### config.mk
export PLATFORM = ihp-sg13g2
export DESIGN_NAME = glb_stream_arbiter
export DESIGN_NICKNAME = d
export VERILOG_FILES = /design/src/rtl/glb_stream_arbiter.sv
export SDC_FILE = /design/constraint.sdc
export NUM_CORES = 1
export LEC_CHECK = 0
export ABC_AREA = 1
export ABC_CLOCK_PERIOD_IN_PS = 1700
export BUFFER_PORTS_ARGS = -buffer_cell sg13g2_buf_4
export CORE_ASPECT_RATIO = 1.2
export CORE_MARGIN = 22
export CORE_UTILIZATION = 45
export DETAILED_ROUTE_END_ITERATION = 8
export PLACE_DENSITY = 0.78
export SLEW_MARGIN = 10
export SYNTH_ARGS = -nofsm -noshare
export SYNTH_HDL_FRONTEND = slang
export SYNTH_SLANG_ARGS = --single-unit
### constraint.sdc
create_clock -name clk -period 1.7 [get_ports clk]
set_clock_uncertainty 0.05 [all_clocks]
set_input_delay 0.34 -clock clk [delete_from_list [all_inputs] [get_ports clk]]
set_output_delay 0.34 -clock clk [all_outputs]
set_load 0.02 [all_outputs]
### src/rtl/glb_stream_arbiter.sv
// Round-robin packet arbiter that merges the ifmap/filter/ipsum GLB read streams
// onto the shared PE-array input bus through a one-entry registered output stage.
module glb_stream_arbiter #(
  parameter int unsigned DATA_SIZE = 32,
  parameter int unsigned XID_BITS  = 4,
  parameter int unsigned YID_BITS  = 3,
  parameter int unsigned MAX_BURST = 64
) (
  input  logic                   clk,
  input  logic                   rst,
  input  logic [2:0]             src_valid,
  output logic [2:0]             src_ready,
  input  logic [2:0]             src_last,
  input  logic [3*DATA_SIZE-1:0] src_data,
  input  logic [3*XID_BITS-1:0]  src_tag_X,
  input  logic [3*YID_BITS-1:0]  src_tag_Y,
  output logic                   GLB_ifmap_valid,
  input  logic                   GLB_ifmap_ready,
  output logic                   GLB_filter_valid,
  input  logic                   GLB_filter_ready,
  output logic                   GLB_ipsum_valid,
  input  logic                   GLB_ipsum_ready,
  output logic [DATA_SIZE-1:0]   GLB_data_in,
  output logic [XID_BITS-1:0]    ifmap_tag_X,
  output logic [YID_BITS-1:0]    ifmap_tag_Y,
  output logic [XID_BITS-1:0]    filter_tag_X,
  output logic [YID_BITS-1:0]    filter_tag_Y,
  output logic [XID_BITS-1:0]    ipsum_tag_X,
  output logic [YID_BITS-1:0]    ipsum_tag_Y,
  output logic                   busy,
  output logic                   err_overrun
);
  localparam int unsigned CW = $clog2(MAX_BURST);

  typedef enum logic {IDLE = 1'b0, OWN = 1'b1} state_t;

  state_t          state;
  logic [1:0]      rr, owner, winner, sel;
  logic [CW-1:0]   cnt, beats;
  logic [2:0]      out_valid, glb_ready;
  logic            out_fire, load, granted, acc, at_limit, overrun, pkt_end;
  logic [DATA_SIZE-1:0] sel_data;
  logic [XID_BITS-1:0]  sel_tx;
  logic [YID_BITS-1:0]  sel_ty;

  function automatic logic [1:0] inc3(input logic [1:0] x);
    return (x == 2'd2) ? 2'd0 : x + 2'd1;
  endfunction

  assign glb_ready        = {GLB_ipsum_ready, GLB_filter_ready, GLB_ifmap_ready};
  assign GLB_ifmap_valid  = out_valid[0];
  assign GLB_filter_valid = out_valid[1];
  assign GLB_ipsum_valid  = out_valid[2];

  // Grant selection, source handshake and packet-end detection.
  always_comb begin
    out_fire = |(out_valid & glb_ready);
    load     = !(|out_valid) || out_fire;
    if (src_valid[rr])              winner = rr;
    else if (src_valid[inc3(rr)])   winner = inc3(rr);
    else                            winner = inc3(inc3(rr));
    sel       = (state == OWN) ? owner : winner;
    granted   = (state == OWN) || (|src_valid);
    src_ready = (rst && load && granted) ? (3'b001 << sel) : 3'b000;
    acc       = load && granted && src_valid[sel];
    beats     = (state == OWN) ? cnt : '0;
    at_limit  = (beats == CW'(MAX_BURST - 1));
    overrun   = acc && !src_last[sel] && at_limit;
    pkt_end   = acc && (src_last[sel] || at_limit);
    case (sel)
      2'd1: begin
        sel_data = src_data[DATA_SIZE +: DATA_SIZE];
        sel_tx   = src_tag_X[XID_BITS +: XID_BITS];
        sel_ty   = src_tag_Y[YID_BITS +: YID_BITS];
      end
      2'd2: begin
        sel_data = src_data[2*DATA_SIZE +: DATA_SIZE];
        sel_tx   = src_tag_X[2*XID_BITS +: XID_BITS];
        sel_ty   = src_tag_Y[2*YID_BITS +: YID_BITS];
      end
      default: begin
        sel_data = src_data[0 +: DATA_SIZE];
        sel_tx   = src_tag_X[0 +: XID_BITS];
        sel_ty   = src_tag_Y[0 +: YID_BITS];
      end
    endcase
  end

  always_ff @(posedge clk or negedge rst) begin
    if (!rst) begin
      state        <= IDLE;
      rr           <= '0;
      owner        <= '0;
      cnt          <= '0;
      out_valid    <= '0;
      GLB_data_in  <= '0;
      ifmap_tag_X  <= '0;
      ifmap_tag_Y  <= '0;
      filter_tag_X <= '0;
      filter_tag_Y <= '0;
      ipsum_tag_X  <= '0;
      ipsum_tag_Y  <= '0;
      busy         <= 1'b0;
      err_overrun  <= 1'b0;
    end else begin
      if (pkt_end) begin
        state <= IDLE;
        rr    <= inc3(sel);
        cnt   <= '0;
      end else if (acc) begin
        state <= OWN;
        owner <= sel;
        cnt   <= beats + CW'(1);
      end
      if (overrun) err_overrun <= 1'b1;
      if (load) out_valid <= acc ? (3'b001 << sel) : 3'b000;
      // Only the tag pair of the loaded stream changes.
      if (acc) begin
        GLB_data_in <= sel_data;
        case (sel)
          2'd0: begin
            ifmap_tag_X <= sel_tx;
            ifmap_tag_Y <= sel_ty;
          end
          2'd1: begin
            filter_tag_X <= sel_tx;
            filter_tag_Y <= sel_ty;
          end
          default: begin
            ipsum_tag_X <= sel_tx;
            ipsum_tag_Y <= sel_ty;
          end
        endcase
      end
      busy <= (!pkt_end && (acc || state == OWN)) || (load ? acc : (|out_valid));
    end
  end
endmodule
==> results.cfg, run 1 <==
[cts]
h-tree-depth = 4
cts.clk_slew.worst_paths_ps = 30
cts_tree = built
cts_hold_buffers = 0
ctsRootBufferMaster = buf_4
cts_buffers = 17
clk_path_buf_depth = 2
clk_latency_ps = 330
clock_sinks = 69

[timing]
setup-violations-final = 0
fanout_violations = 1
setup_tns_ps = 0
finalMaxSlewViolations = 0
period_needed_ps = 1620
worst_pin_slew_ps = 243
slew_headroom_pct = 90.3
fmaxAchievable_ghz = 0.616
hold_viol = 0
min_period_over_period_pct = 95.6
fin_ws_ps = 75.4
rsz0062_at_grt = true

[run]
drv_cap = 0

[logic_synthesis]
mappedNetlistNets = 595
ys_types = 25
yosysWarnings = 1
syn_inst = 467
synth_seq_area_share_pct = 48.3
avgSynthCellArea_um2 = 15.0
ys_ff_latch = 69
syn_area_mm2 = 0.00699

[layout]
drive_gt1_share_pct = 41.8
utilization_pct = 71.0
diodes = 0
mostFrequentLayoutCell = buf_4
most-common-layout-cells = buf_4 (197), nand2_1 (136), dfrbpq_1 (66)
layout-area-overhead-vs-synth_pct = 52.2
nets = 854
layout.cell_area.non_filler_mm2 = 0.0106

[worst_setup_path]
startpoint = rr[0]
end_kind = output pin
crit_type = reg -> out
cp_max_fo = 4
arrival_ps = 1230
cp-start-kind = flip-flop
r2r_start = rr[0]
cp.required_ps = 1310

[power_and_ir_drop]
power-per-cell-area_mw_per_mm2 = 919
swShare_pct = 36.0
ir_drop_mv = 12.5
fin_total_pwr_uw = 9780
p_sw_uw = 3520
pwr-share-comb_pct = 51.8
p_leak_uw = 0.373
internal_power_uw = 6260
clockPowerShare_pct = 12.3
p_seq_share_pct = 35.9

[worst_hold_path]
worstHoldPathType = in -> async

[drt]
viasPerCell = 5.54
drtPass1Iterations = 4
routed_wl_mm = 20.2
num_vias = 4069
antenna_left = 0
drt_iter0_markers = 253
wl_per_cell_um = 27.5
post-route-drc-count = 0

[placement]
place_ws_ps = -92.6
hpwlAfterDp_mm = 16.8
gp_congestion = 0.608
numPortBuffers = 188
postPlaceCellArea_mm2 = 0.00995

[die]
fp.dieH_um = 181
rows = 35
die_x_um = 158
tap_cells = 0
ios = 189
initial_core_util_pct = 46.7
die-area_mm2 = 0.0285
placeableCoreArea_mm2 = 0.0150

[global_route]
metal2_usage_pct = 26.1
antenna_found_initial = 0
grt_pass1_wl_mm = 30.0
grt_max_degree = 17
use_metal4_pct = 0.251
grtUsageTotal_pct = 9.64
use_metal3_pct = 13.5
grt_pass1_vias = 4163
grt.busiest_layer = Metal2
grt_overflow = 0

[outcome]
outcome = finished with violations
failed_checks = fanout limit
## registers in the layout, summed over array words and instances (netlist names)
signal / count
busy: 1
rr: 2
state: 1
filter_tag_Y: 3
cnt: 6
GLB_data_in: 32
owner: 2
ipsum_tag_X: 4
ifmap_tag_Y: 3
filter_tag_X: 4
ifmap_tag_X: 4
err_overrun: 1
ipsum_tag_Y: 3
out_valid: 3
## metrics by stage
stage,std cells,hold slack (ps)
global placement,691,228
global route,735,138
finish,735,164
floorplan,467,216
CTS,725,151
detailed placement,691,232
## Yosys cell counts
cell type / instances / area share [%]
nand2_1: 138 / 14
dfrbpq_1: 69 / 48
nor2_1: 42 / 4.4
a22oi_1: 39 / 6.1
a21oi_2: 33 / 6.8
and2_1: 33 / 4.3
nand3_1: 23 / 3.0
inv_1: 17 / 1.3
o21ai_1: 10 / 1.3
buf_1: 8 / 0.83
nand2_2: 8 / 1.2
buf_2: 7 / 0.91
buf_8: 7 / 2.4
inv_2: 6 / 0.62
a21oi_1: 5 / 0.65
nor2_2: 5 / 0.78
nor2b_1: 5 / 0.65
buf_4: 3 / 0.62
inv_4: 2 / 0.31
nor3_1: 2 / 0.26
a221oi_1: 1 / 0.21
nand2b_1: 1 / 0.13
nor2b_2: 1 / 0.18
nor3_2: 1 / 0.23
xor2_1: 1 / 0.21
## path summary, 6_finish.rpt
path	endpoint	slack (ps)	cells after the start
setup / recovery	src_ready[2]	80	10
setup reg to reg	GLB_data_in[30]	80	14
hold reg to reg	err_overrun	240	1
min in group clk	GLB_data_in[0]	220	4
max in group asynchronous	GLB_data_in[30]	690	4
hold / removal	ifmap_tag_Y[0]	160	1
## logic make-up after synthesis
family	share of synthesized area, %
and+or+nand+nor	29.4
AOI/OAI and AO/OA	15.1
DFF	48.3
buffers and inverters	6.98
xor gates and xnor gates	0.208
## power by group through the flow
stage	Sequential, µW	Combinational, µW	Clock (µW)
6_report	3510	5070	1200
5_1_grt	3560	5540	1290
4_1_cts	3510	4850	1220
3_5_place_dp	3520	4790	0
3_3_place_gp	3510	4670	0
2_1_floorplan	3790	2740	0
## worst max-delay path, stage by stage (launching register included)
cell	delay, ps
dfrbpq_2	220
buf_2	100
nand2_1	60
nand2_1	50
nand2_2	60
nand2_1	50
nand2_2	80
nor2_2	90
inv_1	50
nor2_2	70
buf_8	90
## layer usage
metal / part of all wire, % / up-vias / routed length [µm]
Metal2: 56 / 1822 / 11400
Metal3: 39 / 126 / 7890
Metal5: 0.040 / - / 8
Metal1: - / 2117 / -
Metal4: 4.6 / 4 / 936
## repair_timing
item / CTS / global route
pin swaps: 3 / 12
endpoints found under the setup margin: 3 / 62
resized for setup: 5 / 27
setup buffers: 6 / 10
## area by class of cell
type | instances | area [µm²]
clock inverter | 11 | 59.9
sequential | 69 | 3390
inverter | 25 | 160
timing repair buffer | 265 | 3500
multi-input combinational | 348 | 3150
clock buffer | 17 | 392
fill | 686 | 4340
Power figures use the tool's default switching activity.
==> run 2: changes to the inputs <==
ABC_AREA = default   (was 1)
PLACE_DENSITY = 0.79   (was 0.78)
==> results.cfg, run 2 <==
[outcome]
outcome = finished with violations
failed_checks = fanout limit, setup timing

[power_and_ir_drop]
p_sw_uw = 3050
swShare_pct = 31.2
pwr-share-comb_pct = 50.3
p_seq_share_pct = 37.5
power-per-cell-area_mw_per_mm2 = 935
clockPowerShare_pct = 12.2
internal_power_uw = 6710
p_leak_uw = 0.372
ir_drop_mv = 13.6

[drt]
drtPass1Iterations = 4
num_vias = 3744
drt_iter0_markers = 196
routed_wl_mm = 19.3
viasPerCell = 5.82
post-route-drc-count = 0
antenna_left = 0
wl_per_cell_um = 30.1

[layout]
utilization_pct = 71.1
drive_gt1_share_pct = 39.7
layout.cell_area.non_filler_mm2 = 0.0104
mostFrequentLayoutCell = buf_4
nets = 762
largest_reg_flops = 32
layout-area-overhead-vs-synth_pct = 56.4
most-common-layout-cells = buf_4 (193), dfrbpq_1 (66), inv_1 (59)
fillers = 642
diodes = 0
reg_top3 = GLB_data_in x32, cnt x6
top_register = GLB_data_in

[timing]
finalMaxSlewViolations = 0
hold_viol = 0
period_needed_ps = 1770
worst_pin_slew_ps = 238
min_period_over_period_pct = 104
fmaxAchievable_ghz = 0.565
fin_ws_ps = -69.8
rsz0062_at_grt = true
fanout_violations = 1
whs_ps = 149
slew_headroom_pct = 90.5
setup-violations-final = 1

[worst_setup_path]
rr_worst_depth = 11
end_kind = output pin
crit_chain = nand3b_1 > and2_2 > a221oi_1 > buf_2 > nor2b_2 > buf_8
cp.required_ps = 1310
cp_max_fo = 7
crit_type = reg -> out
arrival_ps = 1380
r2r_start = rr[1]
cp-start-kind = flip-flop
cpPeakStageDelay_ps = 230
startpoint = rr[1]
r2r_slack_ps = 70
rr_endpoint = owner[0]
crit_family = simple AND/OR/NAND/NOR gates
cp_num_cells = 6
cp_num_buf_inv = 2
slowest_stage = dfrbpq_2

[cts]
clk_latency_ps = 330
cts_tree = built
clk_path_buf_depth = 2
cts_buffers = 17
h-tree-depth = 4
cts.clk_slew.worst_paths_ps = 30
ctsRootBufferMaster = buf_4
clock_sinks = 69

[global_route]
grt_max_degree = 17
grt_pass1_wl_mm = 28.6
grt_pass1_vias = 3812
grt_overflow = 0
grtUsageTotal_pct = 9.52
antenna_found_initial = 0

[logic_synthesis]
synth_largest_area_cell = dfrbpq_1
ys_types = 30
synth_top_area_share_pct = 50.7
ys_ff_latch = 69
avgSynthCellArea_um2 = 17.8
mappedNetlistNets = 502
synth_most_common_cell = dfrbpq_1
synth_common_cells = dfrbpq_1 (69), mux2_1 (58), inv_1 (48), o21ai_1 (48), a22oi_1 (44)
yosys_most_used_dff = dfrbpq_1
synth_top_cells_by_area = dfrbpq_1 (51%), mux2_1 (16%), a22oi_1 (7.2%), o21ai_1 (6.5%), inv_1 (3.9%)
syn_inst = 374
syn_area_mm2 = 0.00667
synth_seq_area_share_pct = 50.7
yosysWarnings = 1

[die]
die_x_um = 155
rows = 35
initial_core_util_pct = 45.5
die-area_mm2 = 0.0275
ios = 189
tap_cells = 0
fp.dieH_um = 177
placeableCoreArea_mm2 = 0.0147

[worst_hold_path]
worstHoldPathType = in -> async

[placement]
gp_congestion = 0.606
numPortBuffers = 188
hpwlAfterDp_mm = 15.9
postPlaceCellArea_mm2 = 0.00974

[run]
drv_cap = 0
run 2: cell count changes after synthesis, moves of 15 or more:
cell     previous run  this run
nor2_1             42         7
inv_1              17        48
mux2_1              0        58
o21ai_1            10        48
and2_1             33         6
a21oi_2            33         1
nand2_1           138        14
nand3_1            23         8
run 2: worst register-to-register path: cells and delay by family, from the launching register on:
kind,cells,stage delay (ps)
buffers and inverters,5,490
AOI/OAI and AO/OA,4,430
DFF,1,220
and+or+nand+nor,1,160
muxes,1,160
run 2: worst max path at each step:
stage,to
2_1_floorplan,src_ready[1]
4_1_cts,src_ready[2]
3_3_place_gp,rr[0]
5_1_grt,src_ready[2]
3_5_place_dp,GLB_data_in[17]
6_report,src_ready[2]
run 2: cell families after synthesis:
| logic type | synth area share, % |
|---|---|
| AO/OA/AOI/OAI | 17.0 |
| buffers and inverters | 7.48 |
| flip-flops | 50.7 |
| AND/OR/NAND/NOR | 8.87 |
| multiplexers | 15.8 |
| XOR/XNOR | 0.218 |
run 2: layout make-up:
type / count / area (µm²) / area share [%]
Timing Repair Buffer: 264 / 3490 / 33.5
Clock buffer: 17 / 392 / 3.76
Multi-Input combinational cell: 234 / 2840 / 27.2
Inverter: 48 / 261 / 2.50
Clock inverter: 11 / 59.9 / 0.574
Sequential cell: 69 / 3390 / 32.4
run 2: through the flow:
stage | worst slack, ps | std cells | TNS, ps | power (µW)
after detailed placement | -90.0 | 596 | -1260 | 8390
after floorplan | 7.35 | 374 | 0 | 6360
after global routing | -155 | 643 | -395 | 10300
after global placement | -44.0 | 596 | -527 | 8260
after CTS | -28.7 | 636 | -29.0 | 9710
final | -69.8 | 643 | -69.8 | 9750
run 2: power groups by stage:
stage	sequential, µW	clock [µW]	combinational [µW]
finish	3660	1190	4910
global route	3720	1270	5300
CTS	3660	1210	4840
detailed placement	3660	0	4740
global placement	3640	0	4610
floorplan	3930	0	2430
run 2: what timing repair did:
item,in CTS,in global routing
setup buffers,12,9
setup endpoints to repair,3,37
hold endpoints to repair,0,0
pin swaps,6,7
hold buffers,0,0
resized for setup,15,10
run 2: routing by layer:
layer / GRT usage [%] / vias up / routed length [µm] / part of all wire (%)
Metal2: 25.9 / 1695 / 10700 / 55
Metal5: 0 / - / 0 / 0
Metal3: 13.5 / 133 / 7860 / 41
Metal1: - / 1916 / - / -
Metal4: 0.202 / 0 / 791 / 4.1
